[src/rtl/fetch_unit_pkg.sv]
// Shared definitions for the KGPRISC instruction-fetch stage: widths, FSM encoding
// and the issue-credit helper.
package fetch_unit_pkg;

  localparam int ADDR_W_DEF = 10;
  localparam int INSTR_W    = 32;

  typedef enum logic [1:0] {
    ST_IDLE   = 2'd0,
    ST_RUN    = 2'd1,
    ST_HALTED = 2'd2
  } fetch_state_e;

  // A new read may go out only if it can never overflow the 2-entry queue.
  function automatic logic issue_ok(input logic [1:0] count, input logic inflight,
                                    input logic pop);
    return (({1'b0, count} + {2'b00, inflight}) < (3'd2 + {2'b00, pop}));
  endfunction

endpackage

[src/rtl/fetch_unit_fifo2.sv]
// Two-entry FIFO of {pc, instr}; slot0 is always the head.
// Supports push, pop and flush, with push and pop in the same cycle.
module fetch_unit_fifo2 #(
  parameter int W = 42
) (
  input  logic         clk,
  input  logic         rst,
  input  logic         flush,
  input  logic         push,
  input  logic         pop,
  input  logic [W-1:0] wdata,
  output logic [W-1:0] head,
  output logic [1:0]   count
);

  logic [W-1:0] slot0_r, slot1_r, slot0_s, slot1_s;
  logic [1:0]   count_r, count_s;

  // next slot contents and occupancy
  always_comb begin
    slot0_s = slot0_r;
    slot1_s = slot1_r;
    count_s = count_r;
    if (flush) begin
      count_s = 2'd0;
    end else begin
      case ({push, pop})
        2'b10: begin
          if (count_r == 2'd0) slot0_s = wdata;
          else                 slot1_s = wdata;
          count_s = count_r + 2'd1;
        end
        2'b01: begin
          slot0_s = slot1_r;
          count_s = count_r - 2'd1;
        end
        2'b11: begin
          if (count_r == 2'd1) begin
            slot0_s = wdata;
          end else begin
            slot0_s = slot1_r;
            slot1_s = wdata;
          end
        end
        default: count_s = count_r;
      endcase
    end
  end

  // storage registers
  always_ff @(posedge clk or negedge rst) begin
    if (!rst) begin
      slot0_r <= {W{1'b0}};
      slot1_r <= {W{1'b0}};
      count_r <= 2'd0;
    end else begin
      slot0_r <= slot0_s;
      slot1_r <= slot1_s;
      count_r <= count_s;
    end
  end

  assign head  = slot0_r;
  assign count = count_r;

endmodule

[src/rtl/fetch_unit.sv]
// KGPRISC instruction-fetch stage: PC, issue to a 1-cycle synchronous imem,
// 2-entry return queue, redirect/flush and halt.
module fetch_unit
  import fetch_unit_pkg::*;
#(
  parameter int                ADDR_W   = ADDR_W_DEF,
  parameter logic [ADDR_W-1:0] RESET_PC = {ADDR_W{1'b0}}
) (
  input  logic               clk,
  input  logic               rst,
  output logic               imem_en,
  output logic [ADDR_W-1:0]  imem_addr,
  input  logic [INSTR_W-1:0] imem_rdata,
  output logic               if_valid,
  output logic [INSTR_W-1:0] if_instr,
  output logic [ADDR_W-1:0]  if_pc,
  input  logic               id_ready,
  input  logic               redirect,
  input  logic [ADDR_W-1:0]  redirect_pc,
  input  logic               halt,
  output logic               halted
);

  localparam int ENT_W = ADDR_W + INSTR_W;

  fetch_state_e      state_r, state_s;
  logic [ADDR_W-1:0] pc_r, pc_s, inflight_pc_r;
  logic              inflight_r, halt_pend_r, halted_r;
  logic              run_s, pop_s, redir_s, stop_s, issue_s, push_s, fpop_s;
  logic [1:0]        fifo_count_s;
  logic [ENT_W-1:0]  head_s;

  // handshake, redirect/halt priority and issue decision
  always_comb begin
    run_s   = (state_r == ST_RUN);
    pop_s   = if_valid & id_ready;
    redir_s = run_s & redirect & ~halt_pend_r;
    stop_s  = run_s & ~redir_s & (halt | halt_pend_r);
    issue_s = run_s & ~redir_s & ~stop_s & issue_ok(fifo_count_s, inflight_r, pop_s);
    push_s  = inflight_r & ~redir_s;
    fpop_s  = pop_s & ~redir_s;
  end

  // FSM next state and PC update
  always_comb begin
    state_s = state_r;
    case (state_r)
      ST_IDLE: state_s = ST_RUN;
      ST_RUN: begin
        if (stop_s && (fifo_count_s == 2'd0) && !inflight_r) state_s = ST_HALTED;
        else                                                  state_s = ST_RUN;
      end
      ST_HALTED: state_s = ST_HALTED;
      default:   state_s = ST_IDLE;
    endcase
    if (redir_s)      pc_s = redirect_pc;
    else if (issue_s) pc_s = pc_r + {{(ADDR_W-1){1'b0}}, 1'b1};
    else              pc_s = pc_r;
  end

  // state, PC and in-flight tracking; a redirect leaves nothing in flight
  always_ff @(posedge clk or negedge rst) begin
    if (!rst) begin
      state_r       <= ST_IDLE;
      pc_r          <= RESET_PC;
      inflight_r    <= 1'b0;
      inflight_pc_r <= {ADDR_W{1'b0}};
      halt_pend_r   <= 1'b0;
      halted_r      <= 1'b0;
    end else begin
      state_r     <= state_s;
      pc_r        <= pc_s;
      inflight_r  <= issue_s;
      halt_pend_r <= halt_pend_r | stop_s;
      halted_r    <= (state_s == ST_HALTED);
      if (issue_s) inflight_pc_r <= pc_r;
      else         inflight_pc_r <= inflight_pc_r;
    end
  end

  fetch_unit_fifo2 #(.W(ENT_W)) u_fifo (
    .clk   (clk),
    .rst   (rst),
    .flush (redir_s),
    .push  (push_s),
    .pop   (fpop_s),
    .wdata ({inflight_pc_r, imem_rdata}),
    .head  (head_s),
    .count (fifo_count_s)
  );

  assign imem_en   = issue_s;
  assign imem_addr = pc_r;
  assign if_valid  = (fifo_count_s != 2'd0);
  assign if_pc     = head_s[ENT_W-1:INSTR_W];
  assign if_instr  = head_s[INSTR_W-1:0];
  assign halted    = halted_r;

endmodule

[config.mk]
export PLATFORM = ihp-sg13g2
export DESIGN_NAME = fetch_unit
export DESIGN_NICKNAME = d
export VERILOG_FILES = /design/src/rtl/fetch_unit_pkg.sv /design/src/rtl/fetch_unit_fifo2.sv /design/src/rtl/fetch_unit.sv
export SDC_FILE = /design/constraint.sdc
export NUM_CORES = 1
export LEC_CHECK = 0
export BUFFER_PORTS_ARGS = -buffer_cell sg13g2_buf_4
export CAP_MARGIN = 5
export CORE_ASPECT_RATIO = 0.6
export CORE_UTILIZATION = 40
export CTS_CLUSTER_DIAMETER = 50
export CTS_CLUSTER_SIZE = 7
export DETAILED_ROUTE_END_ITERATION = 7
export GPL_TIMING_DRIVEN = 1
export PLACE_DENSITY = 0.68
export SYNTH_ARGS = -nofsm -noshare
export SYNTH_HDL_FRONTEND = slang
export SYNTH_SLANG_ARGS = --single-unit
[constraint.sdc]
create_clock -name clk -period 1.6 [get_ports clk]
set_input_delay 0.32 -clock clk [delete_from_list [all_inputs] [get_ports clk]]
set_output_delay 0.32 -clock clk [all_outputs]
set_load 0.01 [all_outputs]
==> results of run 1 <==
area by class of cell:
type                            instances  share of cell area [%]
Clock buffer                           17                    6.25
Timing Repair Buffer                  193                    18.3
Sequential cell                       110                    44.9
Inverter                               16                   0.756
Clock inverter                          2                  0.0908
Multi-Input combinational cell        320                    29.7
logic make-up (layout without fill, tap and decap cells):
group	after synthesis	after routing	share of synthesized area, %
AOI/OAI and AO/OA	71	71	7.10
muxes	54	54	10.2
DFF	110	110	55.9
xor gates and xnor gates	1	1	0.151
and+or+nand+nor	194	194	19.5
buffers and inverters	68	228	7.10
per-stage QoR:
| step | util, % | power, mW | cells | hold slack (ps) | worst slack (ps) |
|---|---|---|---|---|---|
| floorplan | - | 4.25 | 498 | 284 | 441 |
| global placement | 47.9 | 4.65 | 635 | 292 | 204 |
| detailed placement | 47.9 | 4.67 | 635 | 298 | 163 |
| CTS | 51.2 | 6.94 | 655 | 174 | 29.4 |
| global route | 51.3 | 7.09 | 658 | 156 | -10.6 |
| finish | 51.3 | 6.88 | 658 | 195 | 82.9 |
worst register-to-register path, stage by stage, from the launching register on:
cell and delay [ps]:
sg13g2_dfrbpq_1 240, sg13g2_o21ai_1 190, sg13g2_a22oi_1 150, sg13g2_buf_1 140, sg13g2_buf_1 170, sg13g2_or3_1 190, sg13g2_a221oi_1 130
worst paths after layout:
check	to	from	slack (ps)	cells past startpoint
max	imem_en	inflight_r	80	4
min	imem_addr[1]	redirect_pc[1]	200	3
max reg2reg	imem_addr[2]	inflight_r	260	6
min reg2reg	u_fifo.head[29]	u_fifo.slot1_r[29]	300	2
max in group asynchronous	u_fifo.slot1_r[34]	rst	860	3
min in group asynchronous	u_fifo.slot1_r[15]	rst	370	2
power by group through the flow:
stage | Sequential, mW | Combinational, mW | Clock [mW]
detailed placement | 4.09 | 0.573 | 0
finish | 4.06 | 0.568 | 2.26
floorplan | 4.09 | 0.155 | 0
global placement | 4.09 | 0.559 | 0
global route | 4.08 | 0.621 | 2.40
CTS | 4.06 | 0.576 | 2.30
synthesized netlist by cell type:
| library cell | n |
|---|---|
| sg13g2_nor2_2 | 1 |
| sg13g2_nor2_1 | 12 |
| sg13g2_and3_1 | 2 |
| sg13g2_a221oi_1 | 3 |
| sg13g2_nor4_1 | 3 |
| sg13g2_a21o_1 | 3 |
| sg13g2_nand2_1 | 7 |
| sg13g2_or3_1 | 1 |
| sg13g2_a22oi_1 | 7 |
| sg13g2_nor2b_1 | 6 |
| sg13g2_nand4_1 | 47 |
| sg13g2_buf_8 | 2 |
| sg13g2_buf_1 | 17 |
| sg13g2_nand2b_1 | 7 |
| sg13g2_nand3b_1 | 1 |
| sg13g2_buf_4 | 16 |
| sg13g2_buf_16 | 1 |
| sg13g2_and4_1 | 3 |
| sg13g2_inv_2 | 2 |
| sg13g2_nor2b_2 | 1 |
| sg13g2_mux2_1 | 52 |
| sg13g2_and2_1 | 1 |
| sg13g2_buf_2 | 16 |
| sg13g2_xnor2_1 | 1 |
| sg13g2_nor3_2 | 1 |
| sg13g2_nand3_1 | 92 |
| sg13g2_inv_1 | 14 |
| sg13g2_or4_1 | 4 |
| sg13g2_dfrbpq_1 | 110 |
| sg13g2_o21ai_1 | 54 |
| sg13g2_a21oi_1 | 4 |
| sg13g2_mux2_2 | 2 |
| sg13g2_nor3_1 | 3 |
| sg13g2_or2_1 | 2 |
layer usage:
| metal | up-vias | GRT usage (%) | wire [um] |
|---|---|---|---|
| Metal5 | - | 0 | 0 |
| Metal4 | 0 | 0.230 | 591 |
| Metal3 | 116 | 13.7 | 10200 |
| Metal2 | 2054 | 17.0 | 10000 |
| Metal1 | 2230 | - | - |
sequential cells by signal, summed over array words and instances, names as in the netlist:
register        flops
u_fifo.count        2
u_fifo.slot1_r     42
imem_addr          10
inflight_pc_r      10
state_r             1
halt_pend_r         1
halted              1
u_fifo.head        42
inflight_r          1
timing repair:
item	CTS	global route
pin swaps	1	2
setup buffers	1	3
hold buffers	0	0
setup endpoints to repair	1	1
gates cloned	0	0
==> key figures, run 1 <==
Outcome
  • Status: complete, but fails checks
  • Violated checks: max-fanout violations

Placed design
  • Detailed placer's ending HPWL: 16200 um
  • Number of port buffers: 101
  • DP Area: 11200 sq um
  • Final estimated routing congestion in global placement: 0.517

STA
  • Count of endpoints failing hold in the final timing report: 0
  • Count of final max-slew check failures: 0
  • Final worst-path cycle share: 94.8%
  • Count of endpoints failing setup in the final report: 0
  • Fmax: 659 MHz
  • Pin slew with the least headroom to its limit: 234 ps
  • Total negative slack: 0 ps
  • Minimum clock period: 1520 ps
  • Max-fanout violation count: 1
  • Clock skew: 12.8 ps
  • Max transition margin: 90.7%

Die
  • Initial cell density of the core: 41.2%
  • Vertical die dimension: 155 um
  • Die outline width: 235 um
  • Die area: 36500 sq um
  • Number of primary I/O pins: 102
  • Core box area: 23400 sq um
  • FP Rows: 31
  • Num tapcells: 0

Route
  • DRC violation total after the first TritonRoute iteration: 269
  • Remaining antenna violation count: 0
  • TritonRoute pass-1 iters: 4
  • Vias: 4400
  • DRC: 0
  • Routed WL per cell: 31.6 um
  • Total Wirelength: 20800 um
  • Via count normalized by instance count: 6.69

Yosys
  • Cell variety after synth: 34
  • Biggest area consumer among synthesized cells: sg13g2_dfrbpq_1
  • Syn Nets: 545
  • Yosys reg bits: 110
  • Share of the synthesized area in the top cell type: 55.9%
  • Syn Std Cell Area: 9640 sq um
  • Sequential fraction of the synthesis area: 55.9%
  • Number of warning messages in the yosys log: 1
  • Area contributors post-synth: sg13g2_dfrbpq_1, sg13g2_mux2_1, sg13g2_nand3_1
  • Synthesized area divided by synthesized cell count: 19.3 sq um
  • Gate count after technology mapping: 498

Pwr
  • Sw power: 1.11 mW
  • Fraction of power consumed by sequential logic: 59.0%
  • Peak supply drop: 28100 uV
  • Static Leakage: 803 nW
  • Internal power: 5.77 mW
  • Part of the total power dissipated in the clock network: 32.8%
  • Total power density per cell area: 574 nW/um^2
  • Logic gate share of total power: 8.3%
  • Switching part of the total: 16.1%

Clock tree
  • Clk slew on worst S/H paths: 30 ps
  • Number of gates resized after CTS: 0
  • H-tree depth reported by CTS: 4
  • Latest clock arrival within the worst-skew pair: 310 ps
  • Num CTS Buffers: 17
  • Maximum buffer depth of the clock tree: 2
  • Count of clock tree sinks: 110
  • TritonCTS clock tree: built
  • Clk Tree Root Cell: sg13g2_buf_8

Finish
  • Post-route cell area: 12000 sq um
  • # fillers: 1270
  • Antenna cell count: 0
  • Commonest non-fill, non-tap cell in the layout: sg13g2_dfrbpq_1
  • Area of combinational cells with multiple inputs: 3560 sq um
  • Highest-count cells in the layout ignoring fill and taps: sg13g2_dfrbpq_1, sg13g2_buf_4, sg13g2_nand3_1
  • Area occupied by registers: 5390 sq um
  • Nets: 705
  • Layout cell share with drive strength beyond 1: 21.7%
  • Area added between synthesis and finish: 24.5%

Critical path
  • CP max-delay cell: sg13g2_dfrbpq_1
  • Worst EP required: 1280 ps
  • Cell chain of the critical path: o21ai_1 > a22oi_1 > nor2_2 > buf_4
  • CP startpoint kind: flip-flop
  • Stage delay of the slowest cell on the critical path: 240 ps
  • Largest delay contributor family on the critical path: compound AO/OA/AOI/OAI gates
  • CP bufs+invs: 1
  • Startpoint-to-endpoint class of the critical path: flip-flop to output pin
  • Nature of the critical path endpoint: output pin
  • Largest driver fanout on the critical path: 8
  • Arrival time worst endpoint: 1200 ps

Global routing
  • GRT Util Overall: 7.64%
  • Largest net degree at the start of global routing: 17
  • Number of global-route vias before repair: 4705
  • Overall overflow remaining after global route: 0
  • Number of antenna violations at the first check in global routing: 0
  • First-pass GRT wire length: 32300 um

Flow run
  • Max-capacitance violation count: 0

Hold path
  • Type of the worst min-delay path: input port to flip-flop
Power figures use the tool's default switching activity.
==> inputs of run 2 (changes only) <==
- clock period: 1.6 -> 1.4 ns (I/O delays scaled with it)
==> key figures, run 2 (same netlist as run 1, synthesis figures left out) <==
Outcome
  • Status: complete, but fails checks
  • Violated checks: max-fanout violations

Pwr
  • Sw power: 1.28 mW
  • Static Leakage: 793 nW
  • Internal power: 6.61 mW
  • Logic gate share of total power: 8.4%
  • Switching part of the total: 16.2%
  • Part of the total power dissipated in the clock network: 32.9%
  • Fraction of power consumed by sequential logic: 58.7%
  • Total power density per cell area: 648 nW/um^2
  • Peak supply drop: 17300 uV

Finish
  • Post-route cell area: 12200 sq um
  • Layout cell share with drive strength beyond 1: 22.0%
  • Final standard cell utilization of the core: 52.0%
  • Highest-count cells in the layout ignoring fill and taps: sg13g2_dfrbpq_1, sg13g2_buf_4, sg13g2_nand3_1
  • Area added between synthesis and finish: 26.4%
  • Nets: 720
  • Commonest non-fill, non-tap cell in the layout: sg13g2_dfrbpq_1
  • Antenna cell count: 0

Clock tree
  • Num CTS Buffers: 17
  • Maximum buffer depth of the clock tree: 2
  • Clk Tree Root Cell: sg13g2_buf_8
  • H-tree depth reported by CTS: 4
  • Clk slew on worst S/H paths: 30 ps
  • Count of clock tree sinks: 110
  • Latest clock arrival within the worst-skew pair: 300 ps
  • Post-CTS Hold Buffers: 0
  • TritonCTS clock tree: built

Route
  • Total Wirelength: 20600 um
  • Routed WL per cell: 30.6 um
  • TritonRoute pass-1 iters: 4
  • DRC violation total after the first TritonRoute iteration: 275
  • Via count normalized by instance count: 6.57
  • DRC: 0
  • Vias: 4424
  • Remaining antenna violation count: 0

STA
  • Count of endpoints failing setup in the final report: 0
  • Final worst-path cycle share: 94.9%
  • Count of final max-slew check failures: 0
  • Fmax: 753 MHz
  • Count of endpoints failing hold in the final timing report: 0
  • Pin slew with the least headroom to its limit: 240 ps
  • Max transition margin: 90.4%
  • Minimum clock period: 1330 ps
  • Max-fanout violation count: 1
  • Unrepaired setup endpoints after global routing: yes
  • Clock skew: 6.09 ps

Global routing
  • Overall overflow remaining after global route: 0
  • Number of antenna violations at the first check in global routing: 0
  • Number of global-route vias before repair: 4778
  • First-pass GRT wire length: 32100 um
  • Largest net degree at the start of global routing: 17
  • GRT Util Overall: 7.59%

Die
  • FP Rows: 31
  • Core box area: 23400 sq um
  • Number of primary I/O pins: 102
  • Vertical die dimension: 155 um
  • Num tapcells: 0
  • Initial cell density of the core: 41.2%
  • Die area: 36500 sq um
  • Die outline width: 235 um

Critical path
  • Nature of the critical path endpoint: output pin
  • CP startpoint kind: flip-flop
  • CP max-delay cell: sg13g2_dfrbpq_1
  • Startpoint-to-endpoint class of the critical path: flip-flop to output pin
  • Arrival time worst endpoint: 1050 ps
  • Stage delay of the slowest cell on the critical path: 220 ps
  • Worst EP required: 1120 ps
  • Cell chain of the critical path: o21ai_1 > a22oi_1 > nor2_2 > buf_8
  • Largest driver fanout on the critical path: 6

Placed design
  • Number of port buffers: 101
  • Final estimated routing congestion in global placement: 0.524
  • Detailed placer's ending HPWL: 16200 um
  • DP Area: 11300 sq um

Flow run
  • Max-capacitance violation count: 0

Hold path
  • Type of the worst min-delay path: input port to flip-flop
==> run 2: cell types whose count changed in the layout (fill, tap and decap cells not counted), moves of 2 or more <==
cell | previous run | this run
sg13g2_dfrbpq_1 | 110 | 108
sg13g2_dfrbpq_2 | 0 | 2
sg13g2_buf_8 | 2 | 5
sg13g2_buf_1 | 74 | 87
sg13g2_buf_2 | 15 | 11
sg13g2_buf_4 | 103 | 106
==> run 2: timing repair <==
action | in CTS | in global routing
setup endpoints to repair | 1 | 2
pin swaps | 3 | 4
gates resized for setup | 0 | 4
setup buffers | 3 | 4
==> run 2: worst paths after layout <==
check | start | end | slack, ps | cells after the start
max in group asynchronous | rst | imem_addr[0] | 760 | 3
min | redirect_pc[1] | imem_addr[1] | 170 | 3
max reg2reg | u_fifo.count[0] | inflight_pc_r[6] | 120 | 6
min reg2reg | u_fifo.slot1_r[31] | u_fifo.head[31] | 300 | 2
max | u_fifo.count[0] | imem_en | 70 | 4
min in group asynchronous | rst | imem_addr[8] | 310 | 2
==> run 2: layout make-up <==
| class | instances | area [sq um] |
|---|---|---|
| Fill cell | 1268 | 11200 |
| Sequential cell | 110 | 5390 |
| Multi-Input combinational cell | 320 | 3570 |
| Timing Repair Buffer | 208 | 2360 |
| Clock buffer | 17 | 749 |
| Inverter | 16 | 90.7 |
| Clock inverter | 2 | 10.9 |
==> run 2: per-stage QoR <==
| step | setup slack, ps | hold slack [ps] | setup TNS (ps) | power, mW | instances |
|---|---|---|---|---|---|
| finish | 71.5 | 167 | 0 | 7.89 | 673 |
| CTS | 19.0 | 142 | 0 | 7.93 | 669 |
| floorplan | 320 | 284 | 0 | 4.86 | 498 |
| global placement | 137 | 294 | 0 | 5.31 | 647 |
| global route | -14.1 | 142 | -14.1 | 8.13 | 673 |
| detailed placement | 116 | 301 | 0 | 5.33 | 647 |
==> run 2: per-layer routing <==
metal | up-vias | global-route usage [%] | wire length [um]
Metal1 | 2263 | - | -
Metal2 | 2096 | 16.9 | 10000
Metal3 | 65 | 13.7 | 10300
Metal4 | 0 | 0 | 273
Metal5 | - | 0 | 0
==> run 2: power by group through the flow <==
stage / registers (mW) / clock network [mW] / logic, mW
3_3_place_gp: 4.67 / 0 / 0.648
5_1_grt: 4.65 / 2.75 / 0.727
4_1_cts: 4.63 / 2.63 / 0.666
6_report: 4.63 / 2.60 / 0.665
3_5_place_dp: 4.67 / 0 / 0.658
2_1_floorplan: 4.68 / 0 / 0.177
==> run 2: worst max-delay path: cells and delay by family (launching register included) <==
family	cells	cell delay (ps)
simple gates	1	140
buf+inv	1	110
flops	1	220
compound gates	2	280
